[src/rtl/uart_pkg.sv]
// Definitions shared by the UART transmitter and receiver: FSM encoding and
// the bit-timing arithmetic both sides must agree on.
package uart_pkg;

  typedef enum logic [1:0] {
    IDLE  = 2'd0,
    START = 2'd1,
    DATA  = 2'd2,
    STOP  = 2'd3
  } uart_state_e;

  localparam int unsigned UART_DATA_BITS = 32'd8;

  // Cycles per bit, rounded to nearest so tx and rx share the same error.
  function automatic int unsigned uart_bit_cycles(input int unsigned f,
                                                  input int unsigned baud);
    return (f + baud / 32'd2) / baud;
  endfunction

endpackage

[src/rtl/uart_counter.sv]
// Modulo-MOD up-counter with synchronous clear and count enable.
module uart_counter #(
  parameter int unsigned MOD = 32'd16,
  parameter int unsigned W   = 32'd4
) (
  input  logic         i_clk,
  input  logic         i_rst,
  input  logic         i_clr,
  input  logic         i_ce,
  output logic [W-1:0] o_count
);

  logic [W-1:0] count_r;

  // Count state; clear wins over enable, wraps after MOD-1
  always_ff @(posedge i_clk) begin
    if (i_rst) begin
      count_r <= '0;
    end else if (i_clr) begin
      count_r <= '0;
    end else if (i_ce) begin
      if (count_r == W'(MOD - 32'd1)) begin
        count_r <= '0;
      end else begin
        count_r <= count_r + W'(1);
      end
    end else begin
      count_r <= count_r;
    end
  end

  assign o_count = count_r;

endmodule

[src/rtl/uart_rx.sv]
// 8N1 UART receiver: two-flop synchroniser, mid-bit sampling FSM and a
// single-entry valid/ready output buffer.
module uart_rx
  import uart_pkg::*;
#(
  parameter int unsigned F    = 32'd50000000,
  parameter int unsigned BAUD = 32'd115200
) (
  input  logic       i_clk,
  input  logic       i_rst,
  input  logic       i_rx,
  output logic [7:0] o_data,
  input  logic       i_ready,
  output logic       o_valid,
  output logic       o_frame_err,
  output logic       o_overrun
);

  localparam int unsigned N     = uart_bit_cycles(F, BAUD);
  localparam int unsigned H     = N / 32'd2;
  localparam int unsigned CNT_W = $clog2(N);
  localparam int unsigned BIT_W = $clog2(UART_DATA_BITS);

  if (N < 32'd4) begin : g_bad_bit_time
    $error("uart_rx: F/BAUD yields fewer than 4 clock cycles per bit");
  end

  logic             rx_meta_r;
  logic             rx_sync_r;
  logic             rx_dly_r;
  uart_state_e      state_r;
  uart_state_e      state_next_s;
  logic [CNT_W-1:0] baud_cnt_s;
  logic [BIT_W-1:0] bit_cnt_s;
  logic             start_edge_s;
  logic             half_done_s;
  logic             bit_done_s;
  logic             last_bit_s;
  logic             baud_clr_s;
  logic             bit_clr_s;
  logic             bit_ce_s;
  logic             shift_en_s;
  logic             byte_ok_s;
  logic             ferr_s;
  logic [7:0]       sh_r;
  logic [7:0]       data_r;
  logic             valid_r;
  logic             ferr_r;
  logic             ovr_r;

  // Line synchroniser plus edge-detect delay; idle-high reset value
  always_ff @(posedge i_clk) begin
    if (i_rst) begin
      rx_meta_r <= 1'b1;
      rx_sync_r <= 1'b1;
      rx_dly_r  <= 1'b1;
    end else begin
      rx_meta_r <= i_rx;
      rx_sync_r <= rx_meta_r;
      rx_dly_r  <= rx_sync_r;
    end
  end

  assign start_edge_s = rx_dly_r & ~rx_sync_r;

  uart_counter #(
    .MOD (N),
    .W   (CNT_W)
  ) u_baud_cnt (
    .i_clk   (i_clk),
    .i_rst   (i_rst),
    .i_clr   (baud_clr_s),
    .i_ce    (1'b1),
    .o_count (baud_cnt_s)
  );

  uart_counter #(
    .MOD (UART_DATA_BITS),
    .W   (BIT_W)
  ) u_bit_cnt (
    .i_clk   (i_clk),
    .i_rst   (i_rst),
    .i_clr   (bit_clr_s),
    .i_ce    (bit_ce_s),
    .o_count (bit_cnt_s)
  );

  assign half_done_s = (baud_cnt_s == CNT_W'(H - 32'd1));
  assign bit_done_s  = (baud_cnt_s == CNT_W'(N - 32'd1));
  assign last_bit_s  = (bit_cnt_s == BIT_W'(UART_DATA_BITS - 32'd1));

  // FSM state register
  always_ff @(posedge i_clk) begin
    if (i_rst) begin
      state_r <= IDLE;
    end else begin
      state_r <= state_next_s;
    end
  end

  // FSM next-state logic; a high start sample is treated as a glitch
  always_comb begin
    state_next_s = state_r;
    case (state_r)
      IDLE: begin
        if (start_edge_s) state_next_s = START;
        else              state_next_s = IDLE;
      end
      START: begin
        if (half_done_s) begin
          if (rx_sync_r) state_next_s = IDLE;
          else           state_next_s = DATA;
        end else begin
          state_next_s = START;
        end
      end
      DATA: begin
        if (bit_done_s && last_bit_s) state_next_s = STOP;
        else                          state_next_s = DATA;
      end
      STOP: begin
        if (bit_done_s) state_next_s = IDLE;
        else            state_next_s = STOP;
      end
      default: state_next_s = IDLE;
    endcase
  end

  // FSM outputs: counter control, shift strobe and frame-end strobes
  always_comb begin
    baud_clr_s = 1'b0;
    bit_clr_s  = 1'b1;
    bit_ce_s   = 1'b0;
    shift_en_s = 1'b0;
    byte_ok_s  = 1'b0;
    ferr_s     = 1'b0;
    case (state_r)
      IDLE: begin
        baud_clr_s = 1'b1;
      end
      START: begin
        baud_clr_s = half_done_s;
      end
      DATA: begin
        bit_clr_s  = 1'b0;
        bit_ce_s   = bit_done_s;
        shift_en_s = bit_done_s;
      end
      STOP: begin
        byte_ok_s = bit_done_s & rx_sync_r;
        ferr_s    = bit_done_s & ~rx_sync_r;
      end
      default: begin
        baud_clr_s = 1'b1;
      end
    endcase
  end

  // LSB-first shift register, filled from the MSB side
  always_ff @(posedge i_clk) begin
    if (i_rst) begin
      sh_r <= 8'h00;
    end else if (shift_en_s) begin
      sh_r <= {rx_sync_r, sh_r[7:1]};
    end else begin
      sh_r <= sh_r;
    end
  end

  // Single-entry output buffer; a completing byte may refill it on the handshake cycle
  always_ff @(posedge i_clk) begin
    if (i_rst) begin
      data_r  <= 8'h00;
      valid_r <= 1'b0;
      ferr_r  <= 1'b0;
      ovr_r   <= 1'b0;
    end else begin
      ferr_r <= ferr_s;
      ovr_r  <= byte_ok_s & valid_r & ~i_ready;
      if (byte_ok_s && (!valid_r || i_ready)) begin
        data_r  <= sh_r;
        valid_r <= 1'b1;
      end else if (valid_r && i_ready) begin
        data_r  <= data_r;
        valid_r <= 1'b0;
      end else begin
        data_r  <= data_r;
        valid_r <= valid_r;
      end
    end
  end

  assign o_data      = data_r;
  assign o_valid     = valid_r;
  assign o_frame_err = ferr_r;
  assign o_overrun   = ovr_r;

endmodule
[config.mk]
export PLATFORM = ihp-sg13g2
export DESIGN_NAME = uart_rx
export DESIGN_NICKNAME = d
export VERILOG_FILES = /design/src/rtl/uart_pkg.sv /design/src/rtl/uart_counter.sv /design/src/rtl/uart_rx.sv
export SDC_FILE = /design/constraint.sdc
export NUM_CORES = 1
export LEC_CHECK = 0
export BUFFER_PORTS_ARGS = -buffer_cell sg13g2_buf_2
export CORE_UTILIZATION = 29
export CTS_CLUSTER_DIAMETER = 40
export DETAILED_ROUTE_END_ITERATION = 10
export PLACE_DENSITY = 0.5
export SYNTH_ARGS = -nofsm -noshare
export SYNTH_HDL_FRONTEND = slang
export SYNTH_SLANG_ARGS = --single-unit
[constraint.sdc]
create_clock -name i_clk -period 1.6 [get_ports i_clk]
set_clock_uncertainty 0.1 [all_clocks]
set_input_delay 0.08 -clock i_clk [delete_from_list [all_inputs] [get_ports i_clk]]
set_output_delay 0.08 -clock i_clk [all_outputs]
set_load 0.01 [all_outputs]
==> results of run 1 <==
[timing repair]
item / CTS / global route
endpoints found under the hold margin: 2 / 0
resized for setup: 0 / 0
hold buffers: 2 / 0
[Yosys cell counts (all sizes together)]
library cell | count | area [µm²]
buf | 8 | 68.9
xor2 | 4 | 58.1
or2 | 8 | 74.4
nand3 | 3 | 27.2
nand2 | 22 | 160
or3 | 1 | 14.5
nor2 | 15 | 109
mux2 | 8 | 145
a21o | 1 | 12.7
xnor2 | 7 | 102
nor3 | 7 | 70.8
nand4 | 3 | 32.7
o21ai | 1 | 9.07
nor4 | 3 | 43.5
dfrbpq | 36 | 1760
nor2b | 10 | 90.7
tiehi | 1 | 7.26
nand2b | 3 | 27.2
inv | 5 | 27.2
or4 | 2 | 30.8
a22oi | 1 | 10.8
a21oi | 12 | 109
[sequential cells by signal, indices dropped and copies added, names as in the netlist]
register / count
o_data: 8
o_frame_err: 1
o_overrun: 1
o_valid: 1
rx_dly_r: 1
rx_meta_r: 1
rx_sync_r: 1
sh_r: 8
state_r: 2
u_baud_cnt.o_count: 9
u_bit_cnt.o_count: 3
[power groups by stage]
stage          logic [mW]  clock network [mW]  registers (mW)
2_1_floorplan      0.0252                   0            1.24
3_3_place_gp       0.0350                   0            1.24
3_5_place_dp       0.0349                   0            1.24
4_1_cts            0.0379               0.445            1.22
5_1_grt            0.0445               0.490            1.22
6_report           0.0378               0.426            1.22
[per-stage QoR]
| step | instance area (µm²) | hold WS [ns] | util (%) | power (mW) | cells |
|---|---|---|---|---|---|
| detailed placement | 3380 | 0.148 | 34.0 | 1.27 | 212 |
| CTS | 3570 | 0.0128 | 35.8 | 1.71 | 227 |
| finish | 3570 | 0.0134 | 35.8 | 1.69 | 227 |
| global route | 3570 | 0.00706 | 35.8 | 1.76 | 227 |
| floorplan | 3250 | 0.0852 | - | 1.26 | 196 |
| global placement | 3380 | 0.143 | 34.0 | 1.27 | 212 |
[worst max-delay path by stage]
| stage | from | to | slack, ns | cells past startpoint |
|---|---|---|---|---|
| after floorplan | u_baud_cnt.o_count[5]$_SDFF_PP0_ | o_data[0]$_SDFFE_PP0P_ | 0.20 | 6 |
| after global placement | u_baud_cnt.o_count[5]$_SDFF_PP0_ | u_baud_cnt.o_count[8]$_SDFF_PP0_ | 0.21 | 7 |
| after detailed placement | u_baud_cnt.o_count[5]$_SDFF_PP0_ | u_baud_cnt.o_count[8]$_SDFF_PP0_ | 0.19 | 7 |
| after CTS | u_baud_cnt.o_count[5]$_SDFF_PP0_ | u_baud_cnt.o_count[8]$_SDFF_PP0_ | 0.18 | 7 |
| after global routing | u_baud_cnt.o_count[5]$_SDFF_PP0_ | o_overrun$_SDFF_PP0_ | 0.04 | 6 |
| final | u_baud_cnt.o_count[5]$_SDFF_PP0_ | u_baud_cnt.o_count[8]$_SDFF_PP0_ | 0.19 | 7 |
[worst max-delay path, delay by kind of cell, from the launching register on]
family	cells	cell delay (ns)
and+or+nand+nor	5	0.67
buffers and inverters	2	0.31
DFF	1	0.21
[cell usage in the layout (no fill, tap or decap), types with 6 or more instances in the layout]
cell	instances
dfrbpq_1	36
mux2_1	8
nor3_1	6
nand2_1	22
buf_2	16
tiehi	36
inv_1	9
buf_4	9
nor2b_1	10
buf_1	8
xnor2_1	7
a21oi_1	12
or2_1	7
nor2_1	15
[metal layers]
metal	vias to the layer above	part of all wire, %	track usage (%)
Metal5	-	0	0
Metal4	0	2.5	0.101
Metal3	17	48	6.16
Metal2	443	49	8.29
Metal1	652	-	-
[cells by family (layout without fill, tap and decap cells)]
group	count (synthesis)	in the layout	synth area share (%)
DFF	36	36	58.9
other	1	36	0.242
buffers and inverters	13	44	3.21
muxes	8	8	4.85
AOI/OAI and AO/OA	15	15	4.73
and+or+nand+nor	77	77	22.7
xor gates and xnor gates	11	11	5.33
[final cells by class]
| type | count | area (µm²) |
|---|---|---|
| clock buffer | 9 | 131 |
| clock inverter | 4 | 21.8 |
| fill | 651 | 6390 |
| inverter | 5 | 27.2 |
| multi-input combinational | 111 | 1130 |
| sequential | 36 | 1760 |
| tie | 36 | 261 |
| timing repair buffer | 26 | 236 |
==> reports/metrics.cfg, run 1 <==
[run_status]
status = finished clean

[routing]
route.detailed.drc = 0
route.metal3.wl_mm = 2.05
dr_wl_metal4_um = 107
routed_via_density = 4.90
vias = 1112
ant_nets = 0
metal2Wirelength_mm = 2.10
dr.pass1.iters = 4
wl_mm = 4.26
wire_per_inst_um = 18.8
dr.first_iter.drc_count = 59

[power_and_ir_drop]
ir_worst_vdd_v = 0.00336
clockPowerShare_pct = 25.2
p_seq_share_pct = 72.5
combPwrFrac_pct = 2.2
cellPowerDensity_nw_per_um2 = 473
p_sw_share_pct = 14.4
p_int_mw = 1.44
switching_power_mw = 0.242
p_leak_nw = 407

[setup_path]
critPathSlowestCell = dfrbpq_1
worst_setup_path_end_kind = flip-flop
r2r_slack_ns = 0.19
crit_path_cell_trace = nor2b_1 > nand4_1 > buf_1 > nor2_1 > or4_1 > buf_2 > nor2_1
reg2regPathDepth = 7
cpMostUsedCell = nor2_1
r2r_end = u_baud_cnt.o_count[8]$_SDFF_PP0_
crit_arrival_ns = 1.42
critical_path_required_ns = 1.61
worstPathMaxFanout = 7
cp-start-kind = flip-flop
critPathKind = flip-flop to flip-flop
critical_path.max_stage_delay_ns = 0.21
reg2reg_from = u_baud_cnt.o_count[5]$_SDFF_PP0_

[logic_synthesis]
synth_cell_types = 28
synth_seq_cells = 36
yosysSeqAreaShare_pct = 58.9
syn_area_per_cell_um2 = 18.6
syn-cell-area_um2 = 2990
synthCells = 161
yosys_warnings = 1

[clock_tree]
clock_sinks = 36
cts_setup_buffers = 0
cts.path.max_buffers = 2
cts.reportedPaths.clkPinSlew_ns = 0.04
cts-buffers-inserted = 9
cts_tree = done
cts.root.buffer_cell = buf_4
clk_latency_ns = 0.22
htreeDepth = 3

[final_layout]
syn2layout_area_growth_pct = 19.2
diodes = 0
drive_gt1_share_pct = 13.2
nNetsFinal = 229

[sta]
timing.fmax_ghz = 0.710
rsz0062_at_grt = no
final-max-slew-violation-count = 0
fin_setup_tns_ns = 0
final_hold_viol_count = 0
tightest_slew_ns = 0.263
drv_fanout = 0
post-route-min-period_ns = 1.41
timing.final.crit_share_pct = 88.0
fin_ws_ns = 0.192
finalSetupViolCount = 0
relSlewSlack_pct = 89.5

[placement]
hpwlAfterDp_mm = 3.16
place.gp.congestion = 0.452
place_ws_ns = 0.191
port_buffers = 14

[worst_hold_path]
hold_path.class = input port to flip-flop
holdPathEnd = u_baud_cnt.o_count[6]$_SDFF_PP0_
hp-start = i_rst
whs_path_depth = 3

[die]
ios = 15
dieHeight_um = 137
initial_core_util_pct = 30.1
dieArea_um2 = 18700
fp.dieW_um = 137
core_um2 = 9950
nWellTaps = 0
row_count = 26

[global_route]
overflow = 0
antenna_found_initial = 0
grt_pass1_wl_mm = 7.08
grt_max_degree = 9
first_global_vias = 1190
grt_usage_pct = 3.58

[job]
maxCapViolations = 0

Note: power is estimated with default switching activity, not from simulation.
==> run 2, diff against run 1 <==
--- a/config.mk
+++ b/config.mk
@@ -6,10 +6,11 @@
 export NUM_CORES = 1
 export LEC_CHECK = 0
 export BUFFER_PORTS_ARGS = -buffer_cell sg13g2_buf_2
-export CORE_UTILIZATION = 29
+export CORE_UTILIZATION = 50
 export CTS_CLUSTER_DIAMETER = 40
 export DETAILED_ROUTE_END_ITERATION = 10
-export PLACE_DENSITY = 0.5
+export PLACE_DENSITY = 0.76
+export SKIP_LAST_GASP = 1
 export SYNTH_ARGS = -nofsm -noshare
 export SYNTH_HDL_FRONTEND = slang
 export SYNTH_SLANG_ARGS = --single-unit
==> reports/metrics.cfg, run 2 (synthesized netlist as in run 1, its figures left out) <==
[sta]
final-max-slew-violation-count = 0
timing.final.crit_share_pct = 88.4
tightest_slew_ns = 0.268
drv_fanout = 0
finalSetupViolCount = 0
relSlewSlack_pct = 89.3
final_hold_viol_count = 0
fin_setup_tns_ns = 0
rsz0062_at_grt = no
post-route-min-period_ns = 1.41
timing.fmax_ghz = 0.707
fin_ws_ns = 0.186

[setup_path]
critical_path_required_ns = 1.59
critPathSlowestCell = dfrbpq_1
worst_setup_path_end_kind = flip-flop
reg2reg_from = u_baud_cnt.o_count[5]$_SDFF_PP0_
critical_path.max_stage_delay_ns = 0.22
crit_cells = 7
crit_family = simple AND/OR/NAND/NOR gates
critPathKind = flip-flop to flip-flop
crit_path_cell_trace = nor2b_1 > nand4_1 > buf_1 > nor2_1 > or4_1 > buf_1 > nor2_1
crit_buf_inv = 2
cp-start-kind = flip-flop
reg2regPathDepth = 7
crit_arrival_ns = 1.41
r2r_end = u_baud_cnt.o_count[5]$_SDFF_PP0_
r2r_slack_ns = 0.19
worstPathMaxFanout = 8

[die]
initial_core_util_pct = 51.6
dieArea_um2 = 12600
dieHeight_um = 112
row_count = 20
nWellTaps = 0
fp.dieW_um = 112
core_um2 = 5810
ios = 15

[run_status]
status = finished clean

[clock_tree]
cts.reportedPaths.clkPinSlew_ns = 0.04
cts_tree = done
clock_sinks = 36
cts_setup_buffers = 0
cts-buffers-inserted = 9
cts.root.buffer_cell = buf_4
clk_latency_ns = 0.22
cts.path.max_buffers = 2
cts-resized-gates = 0
htreeDepth = 3

[worst_hold_path]
hp-start = rx_meta_r$_SDFF_PP1_
holdPathEnd = rx_sync_r$_SDFF_PP1_
hold_path.class = flip-flop to flip-flop
whs_path_depth = 1

[global_route]
overflow = 0
antenna_found_initial = 0
grt_max_degree = 9
first_global_vias = 1285
grt_usage_pct = 5.31
grt_pass1_wl_mm = 7.34

[placement]
hpwlAfterDp_mm = 3.20
place_ws_ns = 0.200
place.gp.congestion = 0.448
port_buffers = 14

[final_layout]
multi_input_area_um2 = 1130
syn2layout_area_growth_pct = 19.7
ff_latch_area_um2 = 1760
nNetsFinal = 229
drive_gt1_share_pct = 12.8
final_cell_mix = dfrbpq_1, tiehi, nand2_1
n_fill_cell = 305
largest_reg_flops = 9
diodes = 0

[job]
maxCapViolations = 0

[power_and_ir_drop]
p_int_mw = 1.45
switching_power_mw = 0.235
combPwrFrac_pct = 2.3
cellPowerDensity_nw_per_um2 = 469
p_leak_nw = 152
ir_worst_vdd_v = 0.00272
clockPowerShare_pct = 24.8
p_sw_share_pct = 14.0
p_seq_share_pct = 72.9

[routing]
route.detailed.drc = 0
dr.pass1.iters = 4
wl_mm = 4.21
wire_per_inst_um = 18.6
dr.first_iter.drc_count = 61
ant_nets = 0
vias = 1149
routed_via_density = 5.06

## run 2: changes by cell type in the layout (fill, tap and decap cells not counted), sizes merged
cell / delta
buf: -2
dlygate4sd3: +2
## run 2: timing repair
action | CTS | global route
endpoints found under the hold margin | 3 | 0
setup endpoints to repair | 0 | 0
hold buffers | 4 | 0
## run 2: cell type report
cell class                 instances  area share (%)
sequential                        36            49.2
multi-input combinational        111            31.4
tie                               36            7.29
timing repair buffer              26            7.04
clock buffer                       9            3.65
inverter                           5           0.759
clock inverter                     4           0.608
## run 2: worst max-delay path by stage
| stage | start | endpoint | slack [ns] |
|---|---|---|---|
| after detailed placement | u_baud_cnt.o_count[5]$_SDFF_PP0_ | u_baud_cnt.o_count[5]$_SDFF_PP0_ | 0.20 |
| final | u_baud_cnt.o_count[5]$_SDFF_PP0_ | u_baud_cnt.o_count[5]$_SDFF_PP0_ | 0.19 |
| after floorplan | u_baud_cnt.o_count[5]$_SDFF_PP0_ | o_data[0]$_SDFFE_PP0P_ | 0.20 |
| after global placement | u_baud_cnt.o_count[5]$_SDFF_PP0_ | state_r[0]$_SDFF_PP0_ | 0.26 |
| after global routing | u_baud_cnt.o_count[5]$_SDFF_PP0_ | u_baud_cnt.o_count[5]$_SDFF_PP0_ | 0.03 |
| after CTS | u_baud_cnt.o_count[5]$_SDFF_PP0_ | u_baud_cnt.o_count[5]$_SDFF_PP0_ | 0.19 |
## run 2: stage by stage
stage	instances	power (mW)	hold slack, ns	util [%]	instance area, µm²
after floorplan	196	1.26	0.0852	-	3250
after global placement	210	1.27	0.147	58.0	3370
after detailed placement	210	1.27	0.149	58.0	3370
after CTS	227	1.69	0.187	61.7	3580
after global routing	227	1.73	0.200	61.7	3580
final	227	1.68	0.186	61.7	3580
## run 2: worst reg2reg max path: stages (launching register included)
cell	delay, ns
dfrbpq_1	0.22
nor2b_1	0.12
nand4_1	0.16
buf_1	0.17
nor2_1	0.15
or4_1	0.14
buf_1	0.16
nor2_1	0.07
## run 2: metal layers
layer	GRT usage (%)	vias up	share of wire (%)	wire length, µm
Metal4	0	0	1.4	58
Metal2	14.8	487	59	2480
Metal3	7.40	10	40	1670
Metal5	0	-	0	0
Metal1	-	652	-	-
## run 2: power groups by stage
stage	logic [mW]	registers, mW	clock network (mW)
4_1_cts	0.0380	1.22	0.428
3_5_place_dp	0.0319	1.24	0
6_report	0.0395	1.22	0.417
5_1_grt	0.0452	1.22	0.463
3_3_place_gp	0.0308	1.24	0
2_1_floorplan	0.0252	1.24	0
==> run 3, diff against run 2 <==
--- a/config.mk
+++ b/config.mk
@@ -9,7 +9,7 @@
 export CORE_UTILIZATION = 50
 export CTS_CLUSTER_DIAMETER = 40
 export DETAILED_ROUTE_END_ITERATION = 10
-export PLACE_DENSITY = 0.76
+export PLACE_DENSITY_LB_ADDON = 0.2
 export SKIP_LAST_GASP = 1
 export SYNTH_ARGS = -nofsm -noshare
 export SYNTH_HDL_FRONTEND = slang
==> reports/metrics.cfg, run 3 (synthesized netlist as in run 1, its figures left out) <==
[routing]
route.metal3.wl_mm = 1.72
route.detailed.drc = 0
metal2Wirelength_mm = 2.37
wire_per_inst_um = 18.3
wl_mm = 4.14
routed_via_density = 5.07
dr.pass1.iters = 4
dr_wl_metal4_um = 46
ant_nets = 0
vias = 1145
dr.first_iter.drc_count = 29

[setup_path]
crit_end = u_baud_cnt.o_count[2]$_SDFF_PP0_
critical_path_required_ns = 1.60
critPathKind = flip-flop to flip-flop
reg2regPathDepth = 7
worstPathMaxFanout = 8
r2r_slack_ns = 0.13
worst_setup_path_end_kind = flip-flop
cp-startpoint = u_baud_cnt.o_count[5]$_SDFF_PP0_
r2r_end = u_baud_cnt.o_count[2]$_SDFF_PP0_
reg2reg_from = u_baud_cnt.o_count[5]$_SDFF_PP0_
crit_arrival_ns = 1.48
cp-start-kind = flip-flop

[worst_hold_path]
whs_path_depth = 1
hold_path.class = flip-flop to flip-flop

[final_layout]
diodes = 0
syn2layout_area_growth_pct = 19.1
nNetsFinal = 228
largest_reg_flops = 9
drive_gt1_share_pct = 12.4
final_cell_mix = dfrbpq_1, tiehi, nand2_1

[clock_tree]
cts-buffers-inserted = 9
htreeDepth = 3
clock_sinks = 36
cts_tree = done
cts-resized-gates = 0
cts.path.max_buffers = 2
clk_latency_ns = 0.22
cts.root.buffer_cell = buf_4
cts.reportedPaths.clkPinSlew_ns = 0.04

[die]
fp.dieW_um = 112
nWellTaps = 0
ios = 15
core_um2 = 5810
dieHeight_um = 112
initial_core_util_pct = 51.6
dieArea_um2 = 12600
row_count = 20

[sta]
fin_setup_tns_ns = 0
rsz0062_at_grt = no
final_hold_viol_count = 0
post-route-min-period_ns = 1.47
timing.fmax_ghz = 0.679
finalSetupViolCount = 0
timing.final.crit_share_pct = 92.1
relSlewSlack_pct = 89.6
final-max-slew-violation-count = 0
drv_fanout = 0
tightest_slew_ns = 0.260

[global_route]
grt_max_degree = 9
antenna_found_initial = 0
grt_usage_pct = 5.23
first_global_vias = 1239
overflow = 0
grt_pass1_wl_mm = 7.07

[power_and_ir_drop]
cellPowerDensity_nw_per_um2 = 470
p_leak_nw = 155
finalPower_mw = 1.68
ir_worst_vdd_v = 0.00388

[placement]
port_buffers = 14
place.gp.congestion = 0.436
hpwlAfterDp_mm = 3.12

[job]
maxCapViolations = 0

[run_status]
status = finished clean

-- run 3: metrics by stage --
step,hold slack (ns),setup WS [ns],std cells,util [%],area [µm²]
floorplan,0.0852,0.202,196,-,3250
global placement,0.137,0.197,210,57.9,3360
detailed placement,0.140,0.135,210,57.9,3360
CTS,0.187,0.125,226,61.4,3570
global route,0.198,0.00174,226,61.4,3570
finish,0.185,0.127,226,61.4,3570
-- run 3: cell type report --
type | count | area [µm²]
inverter | 5 | 27.2
timing repair buffer | 25 | 234
tie | 36 | 261
clock buffer | 9 | 131
clock inverter | 4 | 21.8
multi-input combinational | 111 | 1130
sequential | 36 | 1760
fill | 301 | 2240
-- run 3: worst min path at each step --
| stage | start | slack (ns) | end |
|---|---|---|---|
| 2_1_floorplan | i_rx | 0.09 | rx_meta_r$_SDFF_PP1_ |
| 3_3_place_gp | i_rst | 0.14 | state_r[0]$_SDFF_PP0_ |
| 3_5_place_dp | i_rst | 0.14 | state_r[0]$_SDFF_PP0_ |
| 4_1_cts | rx_meta_r$_SDFF_PP1_ | 0.19 | rx_sync_r$_SDFF_PP1_ |
| 5_1_grt | rx_meta_r$_SDFF_PP1_ | 0.20 | rx_sync_r$_SDFF_PP1_ |
| 6_report | rx_meta_r$_SDFF_PP1_ | 0.19 | rx_sync_r$_SDFF_PP1_ |
-- run 3: repair_timing --
action,CTS,global route
setup buffers,0,0
hold endpoints to repair,5,0
hold buffers,3,0
-- run 3: report_power, final --
part	internal (mW)	switching, mW	total [mW]
clock	0.213	0.202	0.416
sequential	1.22	0.00681	1.22
combinational	0.0138	0.0236	0.0374
total	1.44	0.233	1.68
-- run 3: critical path, stage by stage, from the launching register on --
cell      delay [ns]
dfrbpq_1        0.22
nor2b_1         0.12
nand4_1         0.17
buf_1           0.18
nor2_1          0.18
or4_1           0.16
buf_1           0.16
nor2_1          0.07
-- run 3: layer usage --
layer	vias up	GRT usage (%)	part of all wire, %
Metal1	654	-	-
Metal3	10	8.41	42
Metal5	-	0	0
Metal4	0	0	1.1
Metal2	481	13.1	57
